`src/rtl/store_byte_merge.sv`:
```
// Read-modify-write engine for sub-quadword stores: fetches the containing quadword,
// inserts the store bytes at their lane and writes the merged quadword back.

`ifndef OP_SZ_BYTE
`define OP_SZ_BYTE 2'd0
`endif
`ifndef OP_SZ_WORD
`define OP_SZ_WORD 2'd1
`endif
`ifndef OP_SZ_LWRD
`define OP_SZ_LWRD 2'd2
`endif
`ifndef OP_SZ_QWRD
`define OP_SZ_QWRD 2'd3
`endif

module store_byte_merge #(
   parameter int AW           = 64,
   parameter bit SKIP_QW_READ = 1'b1
) (
   input  logic          clk,
   input  logic          reset,
   input  logic          req_valid,
   output logic          req_ready,
   input  logic [AW-1:0] req_addr,
   input  logic [63:0]   req_data,
   input  logic [1:0]    req_size,
   output logic          done,
   output logic          misalign_err,
   output logic [AW-1:0] mem_addr,
   output logic          mem_rd_req,
   input  logic          mem_rd_valid,
   input  logic [63:0]   mem_rd_data,
   output logic          mem_wr_req,
   output logic [63:0]   mem_wr_data,
   output logic [7:0]    mem_wr_be,
   input  logic          mem_wr_ack,
   output logic [1:0]    dbg_state
);

   // Handshakes: a request transfers on a clock edge where req_valid & req_ready are both
   // high. mem_rd_req stays high until an edge with mem_rd_valid; mem_wr_req stays high
   // until an edge with mem_wr_ack. Address and write data do not change while held.

   typedef enum logic [1:0] {
      ST_IDLE = 2'd0,
      ST_RD   = 2'd1,
      ST_WR   = 2'd2
   } state_t;

   state_t        r_state;
   state_t        w_state_nxt;
   logic          r_done;
   logic          r_misalign;
   logic [AW-1:0] r_addr;
   logic [63:0]   r_wr_data;
   logic [7:0]    r_be;
   logic [63:0]   r_ins;

   logic          w_accept;
   logic [2:0]    w_lane;
   logic          w_misalign;
   logic          w_skip;
   logic [7:0]    w_size_mask;
   logic [7:0]    w_be;
   logic [63:0]   w_ins;
   logic [63:0]   w_bem;
   logic [63:0]   w_merged;

   assign w_accept = req_valid && req_ready;
   assign w_lane   = req_addr[2:0];
   assign w_skip   = SKIP_QW_READ && (req_size == `OP_SZ_QWRD);

   always_comb begin
      w_misalign  = 1'b0;
      w_size_mask = 8'h01;
      case (req_size)
         `OP_SZ_BYTE: begin
            w_size_mask = 8'h01;
            w_misalign  = 1'b0;
         end
         `OP_SZ_WORD: begin
            w_size_mask = 8'h03;
            w_misalign  = w_lane[0];
         end
         `OP_SZ_LWRD: begin
            w_size_mask = 8'h0F;
            w_misalign  = |w_lane[1:0];
         end
         default: begin
            w_size_mask = 8'hFF;
            w_misalign  = |w_lane;
         end
      endcase
   end

   assign w_be  = w_size_mask << w_lane;
   assign w_ins = req_data << {w_lane, 3'b000};

   // The merge uses the lane mask captured at accept, expanded from bytes to bits.
   always_comb begin
      w_bem = '0;
      for (int i = 0; i < 8; i++) begin
         w_bem[i*8 +: 8] = {8{r_be[i]}};
      end
   end

   assign w_merged = (mem_rd_data & ~w_bem) | (r_ins & w_bem);

   always_comb begin
      w_state_nxt = r_state;
      case (r_state)
         ST_IDLE: begin
            if (w_accept && !w_misalign) begin
               w_state_nxt = w_skip ? ST_WR : ST_RD;
            end
         end
         ST_RD: begin
            if (mem_rd_valid) begin
               w_state_nxt = ST_WR;
            end
         end
         ST_WR: begin
            if (mem_wr_ack) begin
               w_state_nxt = ST_IDLE;
            end
         end
         default: w_state_nxt = ST_IDLE;
      endcase
   end

   always_ff @(posedge clk or posedge reset) begin
      if (reset) begin
         r_state    <= ST_IDLE;
         r_done     <= 1'b0;
         r_misalign <= 1'b0;
         r_addr     <= '0;
         r_wr_data  <= '0;
         r_be       <= '0;
         r_ins      <= '0;
      end else begin
         r_state    <= w_state_nxt;
         r_done     <= (r_state == ST_WR) && mem_wr_ack;
         r_misalign <= w_accept && w_misalign;
         if (w_accept && !w_misalign) begin
            r_addr <= {req_addr[AW-1:3], 3'b000};
            r_be   <= w_be;
            r_ins  <= w_ins;
            if (w_skip) begin
               r_wr_data <= req_data;
            end
         end else if ((r_state == ST_RD) && mem_rd_valid) begin
            r_wr_data <= w_merged;
         end
      end
   end

   assign req_ready    = (r_state == ST_IDLE);
   assign mem_rd_req   = (r_state == ST_RD);
   assign mem_wr_req   = (r_state == ST_WR);
   assign done         = r_done;
   assign misalign_err = r_misalign;
   assign mem_addr     = r_addr;
   assign mem_wr_data  = r_wr_data;
   assign mem_wr_be    = r_be;
   assign dbg_state    = r_state;

endmodule
```
`config.mk`:
```
export PLATFORM = ihp-sg13g2
export DESIGN_NAME = store_byte_merge
export DESIGN_NICKNAME = d
export VERILOG_FILES = /design/src/rtl/store_byte_merge.sv
export SDC_FILE = /design/constraint.sdc
export NUM_CORES = 1
export LEC_CHECK = 0
export BUFFER_PORTS_ARGS = -buffer_cell sg13g2_buf_2
export CORE_ASPECT_RATIO = 1.75
export CORE_MARGIN = 20
export CORE_UTILIZATION = 39
export CTS_CLUSTER_SIZE = 6
export DETAILED_ROUTE_END_ITERATION = 16
export PLACE_DENSITY_LB_ADDON = 0.15
export SLEW_MARGIN = 10
export SYNTH_ARGS = -nofsm -noshare
export SYNTH_HDL_FRONTEND = slang
export SYNTH_SLANG_ARGS = --single-unit
```
`constraint.sdc`:
```
create_clock -name clk -period 7.55 [get_ports clk]
set_clock_uncertainty 0.1 [all_clocks]
set_input_delay 2.265 -clock clk [delete_from_list [all_inputs] [get_ports clk]]
set_output_delay 2.265 -clock clk [all_outputs]
set_load 0.02 [all_outputs]
```
Word-level counts from Yosys, hierarchy flattened
Index checks and enable logic that the tools add are counted.
Widths: inputs -> output; s select.
{"block": "op_classes", "n_eq_ne": 9, "n_shift": 2, "muxes": 10, "bitwise_logic": 4, "n_reduce_logical": 13}
{"cell": "$mux 64", "n": 3}
{"cell": "$and 64x64->64", "n": 2}
{"cell": "$not 64->64", "n": 1}
{"cell": "$or 64x64->64", "n": 1}
{"cell": "$shl 64x6->64", "n": 1}
{"cell": "$pmux 8 s3", "n": 1}
{"cell": "$mux 2", "n": 4}
{"cell": "$shl 8x3->8", "n": 1}
{"cell": "$eq 2x2->1 const B", "n": 3}
{"cell": "$ne 2x1->1 const B", "n": 3}
{"cell": "$pmux 2 s3", "n": 1}
{"cell": "$logic_and 1x1->1", "n": 5}
{"cell": "$eq 2x1->1 const B", "n": 2}
{"cell": "$logic_not 2->1", "n": 2}
{"cell": "$pmux 1 s3", "n": 1}
{"cell": "$reduce_and 3->1", "n": 1}
{"cell": "$reduce_or 3->1", "n": 1}
{"cell": "$ne 2x2->1 const B", "n": 1}
{"cell": "$reduce_and 2->1", "n": 1}
{"cell": "$reduce_bool 2->1", "n": 1}
{"cell": "$reduce_or 2->1", "n": 1}
{"cell": "$logic_not 1->1", "n": 1}
{"block": "word_totals", "register_bits": 201, "in_bits": 199, "output_inout_bits": 143, "word_cells": 45}

Depth between registers and ports, before layout
{"block": "logic_depth", "word_depth": 6, "depth_mapped": 10, "mapped_depth_nobuf": 5}

Worst setup path before layout
Ideal clock, no wire load.
{"block": "synth_path", "path_type": "input to register", "from": "input port req_addr[0]", "to": "register r_wr_data[10] (netlist: mem_wr_data[10])", "setup_ps": 122, "arrival_ps": 3089, "required_ps": 7328, "slack_ps": 4239, "cell_stages": 10, "n_path_buf": 5, "path_cell_list": "buf_8 a21oi_2 a21oi_2 nor2_2 buf_8 a22oi_1 buf_4 buf_16 buf_16 mux2_1"}
{"block": "synth_between", "elab_chain_cells": 6, "elab_cells_between_ends": 9, "cone_classes": "eq/ne (1); mux (2); reduce/logical (6)"}
{"element": "from (decl)", "line_no": "25", "rtl": "input logic [AW-1:0] req_addr,"}
{"element": "$reduce_or 3->1 or $reduce_or 2->1 (tied branches)", "line_no": "92, 88"}
{"element": "$pmux 1 s3 *", "line_no": "77", "rtl": "case (req_size)"}
{"element": "$logic_not 1->1 *", "line_no": "145", "rtl": "if (w_accept && !w_misalign) begin"}
{"element": "$logic_and 1x1->1 *", "line_no": "145"}
{"element": "$ne 2x2->1 (no line) or $reduce_bool 2->1 (tied branches)"}
{"element": "$reduce_and 2->1 (no line)"}
{"element": "to (signal assigned)", "line_no": "150", "rtl": "r_wr_data <= req_data;"}
{"element": "to (signal assigned)", "line_no": "153", "rtl": "r_wr_data <= w_merged;"}
{"element": "to (decl)", "line_no": "56", "rtl": "logic [63:0] r_wr_data;"}
Mark *: on every way between the ends. The rest lies on a longest branch, timed or not.
A chain may end at the register's enable or synchronous reset.

Worst setup path in the final report
{"block": "layout_path", "from": "input port req_addr[0]", "to": "register r_ins[60]"}
{"block": "layout_between", "elab_chain_cells": 4, "elab_cells_between_ends": 6, "cone_classes": "shift (1); mux (1); reduce/logical (4)"}
{"element": "parallel branches: the longest is 4 deep, another holds $shl 64x6->64"}
{"element": "to (signal assigned)", "line_no": "148", "rtl": "r_ins <= w_ins;"}
{"element": "to (decl)", "line_no": "58", "rtl": "logic [63:0] r_ins;"}
Several ways; the timed one is not identified.

==> impl_metrics.csv <==
group,metric,value,unit
timing,fanout_violations,0,
final_layout,finalNonFillerCells,1324,
timing,max_freq,225,MHz
final_layout,seqCellArea,0.00985,mm2
floorplan,pin_count,342,
floorplan,num_rows,78,
timing,relSlewSlack,80.4,%
cts,cts.htree.levels,3,
synth,ys_top_cells_by_count,"mux2_1, dfrbpq_1, o21ai_1",
timing,post-route-period-util,58.8,%
synth,synth-main-ff-cell,"dfrbpq_1",
timing,maxSlewViolCount,0,
worst_setup_path,cp_data_required_time,7.59,ns
worst_setup_path,endpoint,"r_ins[60]",
worst_setup_path,end_kind,"register",
drt,antenna_left,0,
cts,clk_latency,0.27,ns
synth,seq_area_frac_synth,49.8,%
global_routing,overflow,0,
floorplan,taps,0,
final_layout,nFillCells,2813,
final_layout,diodes,0,
synth,synth_top_area_cell,"dfrbpq_1",
timing,fin_crit,4.44,ns
synth,synth_most_common_cell,"mux2_1",
global_routing,busiest_layer,"Metal2",
worst_setup_path,r2r_start,"dbg_state[0]",
floorplan,core_region_area,0.0501,mm2
worst_setup_path,rrSetupSlack,5.32,ns
worst_setup_path,critPathLaunch,"req_addr[0]",
drt,wire_per_inst,40.7,um
cts,ctsLongestPathBuffers,3,
power_and_ir_drop,finalPower,0.00465,W
drt,vias_per_cell,6.45,
power_and_ir_drop,vdd_drop_max,1700,uV
final_layout,multi_input_area,0.00865,mm2
drt,drc,0,
cts,clock_sinks,201,
timing,setup_tns,0,ns
global_routing,grt_util_all_layers,10.0,%
floorplan,dieArea,0.0710,mm2
drt,num_vias,8538,
global_routing,grt_pass1_wl,76.1,mm
worst_setup_path,cp_max_fo,8,
worst_setup_path,crit_path_start_kind,"primary input",
power_and_ir_drop,p_leak,1770,nW
synth,synth_area,0.0198,mm2
run,maxCapViolCount,0,
timing,worst_pin_slew,0.491,ns
synth,yosys.cell_types.count,28,
status,status,"completed",
timing,rsz0062_at_grt,"false",
cts,cts_hold_buf,0,
placed_design,hpwlAfterDp,45.1,mm
cts,ctsResizeCount,0,
synth,synthTopCellsByArea,"dfrbpq_1, mux2_1, mux4_1, o21ai_1, nand2_1",
worst_setup_path,crit_arrival,4.48,ns
cts,cts_setup_buffers,0,
floorplan,start_util,39.4,%
timing,setup_viol,0,
final_layout,area_growth,25.9,%
worst_setup_path,critical_path_class,"in -> reg",
placed_design,port_buffers,338,
cts,clock_tree.root_cell,"buf_16",
cts,cts.clk_slew.worst_paths,0.02,ns
drt,wl,53.9,mm
global_routing,antenna_found_initial,0,
synth,synth.top_cell.area_share,49.8,%
cts,cts_buffers,43,
power_and_ir_drop,p_per_area,187,mW/mm2
global_routing,grt_max_degree,9,
global_routing,use_metal3,15.3,%
min_path,hold_class,"reg -> reg",
drt,first_iter_violations,587,
drt,drt_pass1_iterations,5,
global_routing,grt_pass1_vias,8948,
final_layout,layout.nets,1518,
worst_setup_path,worstReg2RegEnd,"mem_addr[12]",
cts,tritoncts,"built",
floorplan,die_x,210,um
placed_design,gp_congestion,0.569,
synth,avgSynthCellArea,22.4,um2
global_routing,use_metal2,25.7,%
synth,yosys_warnings,1,
worst_setup_path,rr_worst_depth,9,
final_layout,drive_above_1_share,29.8,%
synth,netlist_instances,883,
synth,synth_seq_cells,201,
timing,timing_hold_violations_final,0,
floorplan,fp.dieH,338,um
global_routing,grtUsagemetal4,0.264,%
placed_design,dp.cells,1274,
-- per-stage QoR --
stage               hold WS (ns)  cell area [um2]  utilization, %  worst slack [ns]
floorplan                  0.162            19800               -              1.57
global route               0.195            24900            49.7              2.99
CTS                        0.183            24900            49.7              3.14
global placement           0.173            22600            45.2              2.91
finish                     0.184            24900            49.7              3.11
detailed placement         0.177            22600            45.2              2.86
-- logic make-up (layout without fill, tap and decap cells) --
| family | after synthesis | in the layout | synth area share, % |
|---|---|---|---|
| AOI/OAI and AO/OA | 141 | 141 | 7.04 |
| buffers and inverters | 99 | 538 | 6.33 |
| muxes | 302 | 302 | 31.0 |
| other | 1 | 3 | 0.0367 |
| and+or+nand+nor | 139 | 139 | 5.79 |
| DFF | 201 | 201 | 49.8 |
-- power by group --
part	internal, W	switching (W)
Sequential	0.00202	0.000159
Combinational	0.000574	0.000561
Clock	0.000951	0.000386
-- cell type report --
| type | instances | area share [%] |
|---|---|---|
| flip-flops and latches | 201 | 39.6 |
| tie cells | 3 | 0.0875 |
| repair buffers | 466 | 16.1 |
| inverters | 22 | 0.481 |
| multi-input cells | 582 | 34.8 |
| clock buffers | 50 | 9.03 |
-- state kept, by name, summed over array words and instances (netlist names) --
signal / count
r_ins: 64
dbg_state: 2
done: 1
mem_wr_data: 64
misalign_err: 1
mem_wr_be: 8
mem_addr: 61
-- worst min-delay path by stage --
stage          startpoint         to  cells after the start  slack, ns
2_1_floorplan   r_ins[28]  r_ins[28]                      2       0.16
3_3_place_gp    r_ins[33]  r_ins[33]                      2       0.17
3_5_place_dp    r_ins[33]  r_ins[33]                      2       0.18
4_1_cts         r_ins[33]  r_ins[33]                      2       0.18
5_1_grt         r_ins[25]  r_ins[25]                      2       0.20
6_report        r_ins[34]  r_ins[34]                      2       0.18
-- worst max-delay path, stage by stage --
cell	delay, ns
buf_2	0.09
buf_1	0.24
buf_1	0.25
buf_1	0.22
buf_1	0.24
buf_1	0.26
buf_1	0.38
mux4_1	0.32
and2_1	0.09
a21oi_1	0.07
o21ai_1	0.07
-- layer usage --
metal   share of wire [%]  wire, um
Metal2                 52     27900
Metal3                 44     23800
Metal4                4.0      2140
Metal5             0.0037         2
-- layout by cell type, fill, tap and decap left out --
master,count
a21o_1,12
nand2_1,73
nor3_1,11
nor4_2,1
mux4_1,32
mux2_1,270
a221oi_1,2
buf_1,128
nor2_1,6
dfrbpq_1,201
a22oi_1,26
nand2b_1,1
and2_1,21
nor3_2,1
nand3_1,16
o21ai_1,82
inv_1,22
nor2_2,2
a21oi_1,17
a21oi_2,2
buf_8,1
tielo,3
buf_2,338
or2_1,1
buf_16,49
nand2_2,1
nor2b_1,5
Note: power is estimated with default switching activity, not from simulation.
